## config.mk

```make
export PLATFORM = ihp-sg13g2
export DESIGN_NAME = div_sched
export DESIGN_NICKNAME = d
export VERILOG_FILES = /design/src/rtl/div_sched.sv
export SDC_FILE = /design/constraint.sdc
export NUM_CORES = 1
export LEC_CHECK = 0
export BUFFER_PORTS_ARGS = -buffer_cell sg13g2_buf_2
export CAP_MARGIN = 20
export CORE_UTILIZATION = 28
export DETAILED_ROUTE_END_ITERATION = 6
export GPL_TIMING_DRIVEN = 0
export SYNTH_ARGS = -nofsm -noshare
export SYNTH_HDL_FRONTEND = slang
export SYNTH_SLANG_ARGS = --single-unit
```

## constraint.sdc

```tcl
create_clock -name clk -period 1.9 [get_ports clk]
set_input_delay 0.095 -clock clk [delete_from_list [all_inputs] [get_ports clk]]
set_output_delay 0.095 -clock clk [all_outputs]
set_load 0.005 [all_outputs]
```

## src/rtl/div_sched.sv

```systemverilog
// div_sched: run-time controller and generator for an even-ratio divided clock.
// A new ratio arrives over a valid/ready port. Ratio changes and stop requests
// take effect only at the end of a high phase, so the output never produces a
// runt pulse.
module div_sched #(
    parameter int CNT_WIDTH   = 16,
    parameter int DEFAULT_DIV = 8
) (
    input  logic                 clk,
    input  logic                 rst_n,
    input  logic                 div_en,
    input  logic                 cfg_valid,
    output logic                 cfg_ready,
    input  logic [CNT_WIDTH-1:0] cfg_div,
    output logic                 cfg_err,
    output logic                 div_clk_out,
    output logic                 period_done,
    output logic [CNT_WIDTH-1:0] cur_div,
    output logic                 busy
);

    // Half-period quantities need one bit less than the full ratio.
    localparam int HW = CNT_WIDTH - 1;
    localparam logic [HW-1:0] DEFAULT_HALF = HW'(DEFAULT_DIV / 2);

    generate
        if ((DEFAULT_DIV < 2) || ((DEFAULT_DIV % 2) != 0)) begin : g_bad_default
            $error("div_sched: DEFAULT_DIV must be even and >= 2");
        end
    endgenerate

    // SWITCH means "running, with a new ratio waiting for the next boundary".
    typedef enum logic [1:0] {
        IDLE   = 2'd0,
        RUN    = 2'd1,
        SWITCH = 2'd2
    } state_t;

    state_t        r_state, w_state_next;
    logic [HW-1:0] r_cnt, w_cnt_next;
    logic [HW-1:0] r_cur_half, w_cur_half_next;
    logic [HW-1:0] r_pend_half, w_pend_half_next;
    logic          r_out, w_out_next;
    logic          r_err, w_err_next;
    logic          r_pd, w_pd_next;

    logic          w_xfer;
    logic          w_legal;
    logic [HW-1:0] w_new_half;
    logic          w_half_end;
    logic          w_boundary;

    // Handshake decode and phase-end detection.
    assign cfg_ready  = (r_state != SWITCH);
    assign w_xfer     = cfg_valid && cfg_ready;
    assign w_legal    = (cfg_div[0] == 1'b0) && (cfg_div != '0);
    assign w_new_half = cfg_div[CNT_WIDTH-1:1];
    assign w_half_end = (r_cnt == (r_cur_half - HW'(1)));
    assign w_boundary = (r_state != IDLE) && w_half_end && r_out;

    // Next-state logic: counting, toggling, ratio loading and boundary actions.
    always_comb begin
        w_state_next     = r_state;
        w_cnt_next       = r_cnt;
        w_cur_half_next  = r_cur_half;
        w_pend_half_next = r_pend_half;
        w_out_next       = r_out;
        w_err_next       = w_xfer && !w_legal;
        w_pd_next        = 1'b0;

        case (r_state)
            IDLE: begin
                w_cnt_next = '0;
                w_out_next = 1'b0;
                // Loading directly lets a same-cycle start use the new ratio.
                if (w_xfer && w_legal) begin
                    w_cur_half_next = w_new_half;
                end
                if (div_en) begin
                    w_state_next = RUN;
                end
            end
            RUN, SWITCH: begin
                if (w_half_end) begin
                    w_cnt_next = '0;
                    w_out_next = ~r_out;
                end else begin
                    w_cnt_next = r_cnt + HW'(1);
                end
                if (w_boundary) begin
                    w_pd_next    = 1'b1;
                    w_state_next = div_en ? RUN : IDLE;
                    if (r_state == SWITCH) begin
                        w_cur_half_next = r_pend_half;
                    end
                end
                // Only RUN can see a transfer (cfg_ready is low in SWITCH).
                // A ratio taken in a boundary cycle waits for the next
                // boundary, unless the generator is stopping now, in which
                // case it is loaded like an idle-time ratio.
                if ((r_state == RUN) && w_xfer && w_legal) begin
                    if (w_boundary && !div_en) begin
                        w_cur_half_next = w_new_half;
                    end else begin
                        w_pend_half_next = w_new_half;
                        w_state_next     = SWITCH;
                    end
                end
            end
            default: begin
                w_state_next = IDLE;
                w_cnt_next   = '0;
                w_out_next   = 1'b0;
            end
        endcase
    end

    // State registers with asynchronous reset to the idle, default-ratio state.
    always_ff @(posedge clk or negedge rst_n) begin
        if (!rst_n) begin
            r_state     <= IDLE;
            r_cnt       <= '0;
            r_cur_half  <= DEFAULT_HALF;
            r_pend_half <= '0;
            r_out       <= 1'b0;
            r_err       <= 1'b0;
            r_pd        <= 1'b0;
        end else begin
            r_state     <= w_state_next;
            r_cnt       <= w_cnt_next;
            r_cur_half  <= w_cur_half_next;
            r_pend_half <= w_pend_half_next;
            r_out       <= w_out_next;
            r_err       <= w_err_next;
            r_pd        <= w_pd_next;
        end
    end

    assign div_clk_out = r_out;
    assign period_done = r_pd;
    assign cfg_err     = r_err;
    assign cur_div     = {r_cur_half, 1'b0};
    assign busy        = (r_state != IDLE);

endmodule

```

==> results of run 1 <==
-- cell usage after synthesis (2+ instances only) --
library cell | instances | area [sq um]
buf_4 | 2 | 29.03
dfrbpq_1 | 50 | 2449
nor3_2 | 3 | 48.99
buf_1 | 2 | 14.52
nand4_1 | 4 | 43.55
or3_1 | 2 | 25.40
xnor2_1 | 14 | 203.2
inv_1 | 35 | 190.5
nand3b_1 | 2 | 25.40
nor3_1 | 9 | 81.65
xor2_1 | 17 | 246.8
a221oi_1 | 16 | 232.2
nand2b_1 | 2 | 18.14
nor2_1 | 36 | 261.3
buf_2 | 4 | 36.29
nor4_1 | 5 | 54.43
o21ai_1 | 3 | 27.22
a21o_1 | 2 | 25.40
mux2_1 | 21 | 381.0
a22oi_1 | 2 | 21.70
and2_1 | 4 | 36.29
buf_8 | 2 | 47.17
and4_1 | 5 | 72.58
a21oi_1 | 4 | 36.29
nand3_1 | 8 | 72.58
nor2b_1 | 6 | 54.43
and3_1 | 5 | 63.50
or2_1 | 3 | 27.22
nor4_2 | 2 | 43.55
a21oi_2 | 2 | 29.03
nand2_1 | 16 | 116.1
-- worst max-delay path, delay by kind of cell (launching register included) --
family          cells  cell delay, ns
simple gates        4            0.68
compound gates      2            0.27
xor+xnor            1            0.16
flops               1            0.21
buf+inv             4            0.39
-- layout by cell type, fill, tap and decap left out, types with 6 or more instances in the layout --
cell	count
buf_1	30
xnor2_1	14
dfrbpq_1	42
nor2b_1	6
mux2_1	21
dfrbpq_2	8
a221oi_1	16
nor3_1	9
nand3_1	8
buf_2	48
xor2_1	17
nor2_1	36
inv_1	41
buf_4	15
nand2_1	14
-- state kept, by name, indices dropped and copies added, names as in the netlist --
name         cells
div_clk_out      1
cfg_err          1
r_pend_half     15
r_state          2
period_done      1
r_cnt           15
r_cur_half      15
-- where the power goes --
| part | switching [W] | internal, W |
|---|---|---|
| combinational | 0.000506 | 0.000565 |
| clock | 0.000238 | 0.000184 |
| sequential | 0.000202 | 0.00190 |
-- what timing repair did --
action | 4_1_cts | 5_1_grt
setup buffers | 19 | 9
hold buffers | 0 | 1
endpoints found under the hold margin | 0 | 1
endpoints found under the setup margin | 29 | 39
gates resized for setup | 16 | 12
pin swaps | 11 | 13
-- cells by family after synthesis --
family                 count (synthesis)
AND/OR/NAND/NOR                      117
XOR/XNOR                              31
AO/OA/AOI/OAI                         29
other                                  1
buffers and inverters                 45
flip-flops                            50
multiplexers                          21
-- per-layer routing --
layer   wire, microns  track usage
Metal2           5852       0.1312
Metal3           4574      0.07970
Metal4            148            0
Metal5              0            0
-- final cells by class --
cell class / count / area [sq um]
fillers: 1162 / 11720
flip-flops and latches: 50 / 2464
multi-input cells: 198 / 2321
repair buffers: 81 / 763.9
inverters: 35 / 190.5
plain buffers: 10 / 156.0
clock buffers: 9 / 130.6
clock inverters: 6 / 32.66
tie cells: 1 / 7.258
-- metrics by stage --
step                power, W  utilization
floorplan           0.002688            -
global placement    0.003015       0.3060
detailed placement  0.003064       0.3117
CTS                 0.003563       0.3322
global route        0.003818       0.3411
finish              0.003601       0.3411
-- worst paths after layout --
check / startpoint / endpoint / depth (start not counted)
worst max-delay path: r_cur_half[6] / r_cur_half[9] / 11
worst min-delay path: cfg_div[0] / cfg_err / 3
worst max register to register: r_cur_half[6] / r_cur_half[9] / 11
worst min register to register: r_pend_half[3] / r_cur_half[3] / 2
max in group asynchronous: rst_n / cfg_err / 3
min in group asynchronous: rst_n / r_pend_half[5] / 2
==> flow_results.org, run 1 <==
** Finish
- Inserted Diodes :: 0
- Number of nets in the finished design :: 406
- Of the cells placed in the final design, the portion with a size suffix greater than 1 is 0.2333.
- After routing the design area is 0.006066 sq mm.
- The count of cells in the finished layout, fillers not included, comes to 390.
- The area growth from synthesis to layout is 19.22%.

** Setup path
- By startpoint and endpoint, the worst setup path is classified as reg2reg.
- Max Fanout on Critical Path :: 8
- Startpoint types :: register
- Register-to-register setup slack :: 0.06 ns
- Worst endpoint data arrival time :: 1.93 ns
- Crit path largest cell delay :: ~0.24 ns
- The signal on the critical path passes through nor4_2 > nand4_1 > buf_2 > nor3_2 > xnor2_1 > nor3_1 > a221oi_1 > buf_4 > buf_8 > buf_16 > a221oi_1.
- At the worst endpoint, the required time is 1.99 ns.
- Slowest library cell on the worst path :: nor3_1
- Nature of the critical path endpoint :: register
- In this design, the critical path's most frequently occurring cell is a221oi_1.

** Route
- For this run, design rule violations remaining after detail routing come to 0.
- Vias :: 2361
- Before antenna repair, the detailed router went through 4 iterations.
- Using the TritonRoute via totals, the vias-per-cell ratio works out to 6.054.
- Mean routed wirelength per cell :: roughly 27 microns
- For this block, the initial DRC count from the detailed router was 119.
- Final routed wirelength across all metal layers :: 10580 microns
- Once detail routing completed, the nets flagged for antenna violations numbered 0.

** Logic synthesis
- Largest family of logic cells by synthesized area :: simple AND/OR/NAND/NOR gates
- Synthesis produced a netlist with a net count of 314.
- The average instance in the mapped netlist occupies 17.30 sq um.
- Number of standard cells after synthesis :: 294
- Xor and xnor area share after synthesis :: 0.08845
- Among all flip-flop cells after synthesis, the most frequent one is dfrbpq_1.
- The synthesized design contains 50 register bits.
- Area fraction in and, or, nand and nor cells after synthesis :: 0.2183
- Mux cell area share after synthesis :: 0.07489
- The mapped netlist covers 0.005088 sq mm.
- Synthesis instantiated 37 different standard cells from the library.
- Count of warnings emitted by yosys :: 1
- Share of the synthesized area in compound gates (AO/OA/AOI/OAI) :: 0.07310
- Sequential share of the synthesized area :: 0.4815

** Timing
- Headroom to the max-slew limit came out at 0.8997.
- Transition time of the tightest slew-check pin :: 0.2516 ns
- Worst slack on hold paths :: 0.04714 ns
- Unrepaired setup endpoints after global routing :: yes
- Setup slack of the critical path after layout :: 0.05904 ns
- The clock arrives with between 0.006 and 0.007 ns of skew.
- The count of endpoints failing hold in the final timing report was 0.
- The number of max-fanout violations in the final report is 0.
- The number of pins exceeding their max-slew limit in the final report came to 0.
- Setup total negative slack on the finished layout was measured at 0 ns.
- Max Clock Freq :: 0.5432 GHz
- Post-route fraction of the period consumed by the critical path :: 0.9689
- Minimum period implied by the final worst setup slack :: 1.841 ns
- Setup violations remaining at the end of the flow were counted as 0.

** Floorplanning
- Starting density of the core :: 0.2861
- The die covers 0.02883 sq mm.
- Horizontal die dimension :: 169.8 microns
- Height of the chip :: about 170 microns
- During I/O placement, the number of pins put on the boundary was just over 40.
- The core region is 0.01778 sq mm.
- Count of standard-cell rows :: 35
- For this floorplan the total number of well-tap instances is 0.

** Clocking
- For the worst-skew pair, the clock arrives at the later sink with an insertion delay of 0.24 ns.
- The number of clock buffers added by TritonCTS is 9.
- Sinks on Clock Net :: 50
- Cell chosen for the clock root :: buf_4
- The longest clock path from root to sink contains 2 buffers.
- Count of H-tree levels built during CTS :: 3
- Clock slew at the register clock pins of the worst setup and hold paths :: 0.05 ns
- TritonCTS built the clock tree.

** Placement
- Number of input and output port buffers inserted :: 39
- In this run the cell area measured after placement is between 0.005 and 0.006 sq mm.
- Detailed placer's ending HPWL :: 8183 microns
- Number of cells after detailed placement :: 347
- Placer congestion estimate :: roughly 0.49
- Placement Setup Slack :: -0.2639 ns

** Run status
- Outcome :: complete, no violations

** Power
- Leakage Power :: 760.4 nW
- Max rail drop VDD :: 5.394 mV
- In this run the power density over the cells is 593.6 mW/mm^2.

** Global route
- The number of antenna violations at the first check in global routing is 0.
- Pin count of the biggest net entering global routing :: 9
- GRT Total Usage :: 0.05131
- After global routing the overflow that remains totals 0.
- First-pass GRT wire length :: approximately 16000 microns
- Via count of the first global-routing pass :: roughly 2400

** Job
- Across the run, the number of max-cap violations was 0.

** Hold path
- The tightest min-delay check is of the in2reg type.
No activity file was read; power rests on OpenSTA's default activity.
==> inputs of run 2 (changes only) <==
--- a/config.mk
+++ b/config.mk
@@ -5,6 +5,7 @@
 export SDC_FILE = /design/constraint.sdc
 export NUM_CORES = 1
 export LEC_CHECK = 0
+export ABC_AREA = 1
 export BUFFER_PORTS_ARGS = -buffer_cell sg13g2_buf_2
 export CAP_MARGIN = 20
 export CORE_UTILIZATION = 28
==> run 2 against run 1 <==
Effect of this change: the flow now finishes with violations (setup timing); fmax decreased by 17%; first-iteration DRC count increased by 22%; clock power increased by 0.9%; via count increased by 9.9%; final cell count increased by 21%; total power increased by 21%; worst setup slack got worse by 0.39 ns; hold slack improved by 0.021 ns; non-clock buffer count increased by 5; clock-buffer cell count increased by 1; flip-flop and latch count unchanged; synthesized area increased by 1.9%; critical path type unchanged; largest cell class is now multi-input gates; largest power group unchanged.
==> flow_results.org, run 2 <==
** Run status
- Outcome :: complete, but fails checks
- Failing checks :: setup timing

** Job
- Max Cap Viol :: 0

** Route
- The detailed router finished its first iteration with 145 violations.
- Vias :: 2594
- After detailed routing, the number of vias per cell comes to 5.507.
- After detailed routing, the average wire length per cell comes to ~22 microns.
- Number of iterations in the first detailed-routing pass :: 4
- Total routed wire length on the Metal2 layer :: 6151 microns
- In the detailed route, the total length drawn on Metal3 is 3845 microns.
- Final antenna-violating net count :: 0
- Final routed wirelength across all metal layers :: ~10000 microns
- After detailed routing, the number of remaining DRC violations is 0.
- Sum of Metal4 wire segment lengths after detailed routing :: 459 microns

** Timing
- Remaining max-slew budget at the tightest pin :: 0.8919
- Setup slack on the critical path of the routed design comes to -0.3312 ns.
- The number of pins exceeding their max-slew limit in the final report was 0.
- Across the routed clock network, the largest skew measured is 0.01035 ns.
- Post-route fraction of the period consumed by the critical path :: 1.174
- Setup repair after global routing could not meet its margin everywhere.
- Worst slack on hold paths :: 0.06854 ns
- Pins over their fanout limit :: 0
- Counting I/O delays and the setup requirement, the final critical path takes about 2.2 ns.
- Max Clock Freq :: 0.4482 GHz
- Count of endpoints failing setup in the final report :: 37
- At the pin with the least slew margin, the transition time is 0.2711 ns.
- The count of endpoints failing hold in the final timing report came to 0.

** Power
- For this design the ratio of total power to cell area is around 650 mW/mm^2.
- Leakage Power :: 739.5 nW
- IR analysis of the VDD net gives a maximum drop of 6.743 mV.

** Logic synthesis
- After synthesis, the most frequently instantiated cells are nand2_1, dfrbpq_1, inv_1, nor2_1, nor3_1.
- Prevailing post-synth register cell :: dfrbpq_1
- Sequential share of the synthesized area :: 0.4725
- Area share of the leading cell type in the synthesized netlist :: 0.4725
- Mean instance size in the synthesized netlist :: ~14 sq um
- By instance count, the leading cell after synthesis is nand2_1.
- Synthesized flop and latch total :: 50
- Counting distinct cell types in the post-synthesis netlist gives 25.
- By area the synthesized netlist is led by dfrbpq_1, nand2_1, mux2_1.
- Counting every instance in the synthesized netlist gives roughly 370.
- Summed over all instances, the cell type with the most area after synthesis is dfrbpq_1.
- The number of nets in the synthesized netlist is 386.
- Area of the mapped netlist :: 0.005184 sq mm
- Count of warnings emitted by yosys :: 1

** Finish
- Ratio of cells with drive above 1 in the final layout :: 0.3057
- Final core utilization :: 0.3722
- Top flop regs :: r_cnt (15), r_cur_half (15), r_pend_half (15)
- From synthesis to final layout, the design area changed by 28.60%.
- The layout has 1155 filler cells.
- In the layout the commonest cells are nand2_1, buf_2, dfrbpq_1, inv_1, nand2_2.
- Leaving out fill and tap cells, the most frequent cell in the layout is nand2_1.
- Inserted Diodes :: 0
- At the end of the flow, the number of nets in the layout was 486.

** Setup path
- Register-to-Register Path Depth :: 27
- Bufs and invs on worst path :: 6
- Stages on the worst setup path :: 27
- Data arrives at the worst endpoint at 2.35 ns.
- For this design, the slowest cell found on the critical path is dfrbpq_2.
- Timing startpoint of the critical path :: r_cur_half[0]
- STA classifies the critical path endpoint as a register.
- Data required time of the critical path :: 2.02 ns
- In this design, the stage delay of the slowest critical-path cell is around 0.21 ns.
- Reg-to-reg critical path startpoint :: r_cur_half[0]
- The worst register-to-register path ends at r_cur_half[6].
- By startpoint and endpoint, the worst setup path is classified as reg2reg.
- In this design, the largest share of critical-path delay is due to simple AND/OR/NAND/NOR gates.
- In this run the worst path has a maximum fanout of 8.
- Register-to-register setup slack :: -0.33 ns
- STA classifies the critical path startpoint as a register.
- The most critical setup path has its endpoint at r_cur_half[6].
- The cell that appears most often on the critical path is nand2_1.

** Floorplanning
- Tap insertion was completed with 0 tapcells.
- The initial utilization of the core area, before any placement, comes to 0.2895.
- The die is approximately 170 microns wide.
- Die ar. :: 0.02926 sq mm
- The floorplan has 35 rows.
- Height of the chip :: 171.1 microns
- Placeable Area :: 0.01791 sq mm
- Boundary Pins :: between 40 and 50

** Clocking
- Number of buffers created by CTS :: 9
- The H-tree was split into 3 levels.
- The root buffer cell chosen for the clock tree is buf_4.
- Clock slew at the register clock pins of the worst setup and hold paths :: roughly 0.050 ns
- CTS tree :: built
- The clock passes through at most 2 buffers.
- Sinks on Clock Net :: 50
- Clock latency at the later pin of the worst-skew pair :: 0.23 ns

** Global route
- Entering global routing, the biggest net connects 9 pins.
- Via count of the first global-routing pass :: 2646
- Aggregate global routing overflow :: 0
- GRT Total Usage :: 0.05049
- First-pass GRT wire length :: 16600 microns
- Number of antenna violations at the first check in global routing :: 0

** Placement
- Placer congestion estimate :: 0.4802
- Detailed placer's ending HPWL :: 7733 microns
- Port buffering added 39 buffers.

** Hold path
- The worst hold path belongs to the class in2reg.
==> run 2: changes by cell type after synthesis, sizes merged, moves of 4 or more <==
cell | before | now
nand3 | 8 | 13
mux2 | 21 | 15
xor2 | 17 | 0
a221oi | 16 | 0
nor3 | 12 | 18
and2 | 4 | 0
nand2 | 16 | 144
and3 | 6 | 1
and4 | 5 | 0
==> run 2: worst min-delay path by stage <==
stage / startpoint / end / slack [ns] / cells after the start
after floorplan: rst_n / cfg_err / 0.19 / 0
final: cfg_div[10] / r_pend_half[9] / 0.07 / 2
after global routing: cfg_div[6] / r_pend_half[5] / 0.05 / 2
after CTS: cfg_valid / cfg_err / 0.007 / 2
after global placement: cfg_valid / cfg_err / 0.27 / 2
after detailed placement: cfg_valid / cfg_err / 0.26 / 2
==> run 2: timing repair <==
action	4_1_cts	5_1_grt
endpoints found under the setup margin	49	49
endpoints found under the hold margin	0	1
setup buffers	33	4
pin swaps	32	11
hold buffers	0	1
gates resized for setup	92	11
==> run 2: power by group <==
part           internal (W)  total (W)  switching [W]
Clock              0.000190   0.000427       0.000236
Combinational       0.00101    0.00187       0.000860
Sequential          0.00189    0.00206       0.000168
Total               0.00309    0.00436        0.00126
==> run 2: kinds of logic (layout without fill, tap and decap cells) <==
logic type / after synthesis / count (layout) / share of synthesized area
other cells: 1 / 1 / 0.001400
compound gates: 9 / 9 / 0.01645
flops: 50 / 50 / 0.4725
mux: 15 / 15 / 0.05250
buf+inv: 43 / 148 / 0.05670
simple gates: 233 / 233 / 0.3584
xor+xnor: 15 / 15 / 0.04200
==> run 2: final cells by class <==
class	instances	area (sq um)	area share
buffer	7	134.3	0.02014
clock buffer	10	137.9	0.02069
clock inverter	6	32.66	0.004899
inverter	36	196.0	0.02940
multi-input combinational	272	2664	0.3996
sequential	50	2459	0.3688
tie	1	7.258	0.001089
timing repair buffer	89	1036	0.1554
==> run 2: routing by layer <==
layer | part of all wire | global-route usage
Metal2 | 0.59 | 0.1433
Metal5 | 0 | 0
Metal3 | 0.37 | 0.06725
Metal4 | 0.044 | 0
==> run 2: through the flow <==
step	worst slack, ns	total power, W	cells	instance area, sq um	TNS, ns
2_1_floorplan	-0.1535	0.002892	366	5189	-3.426
3_3_place_gp	-0.5423	0.003231	405	5543	-18.38
3_5_place_dp	-0.8770	0.003300	419	5645	-27.74
4_1_cts	-0.3348	0.004338	466	6577	-8.769
5_1_grt	-0.5676	0.004605	471	6666	-18.39
6_report	-0.3312	0.004356	471	6666	-8.368
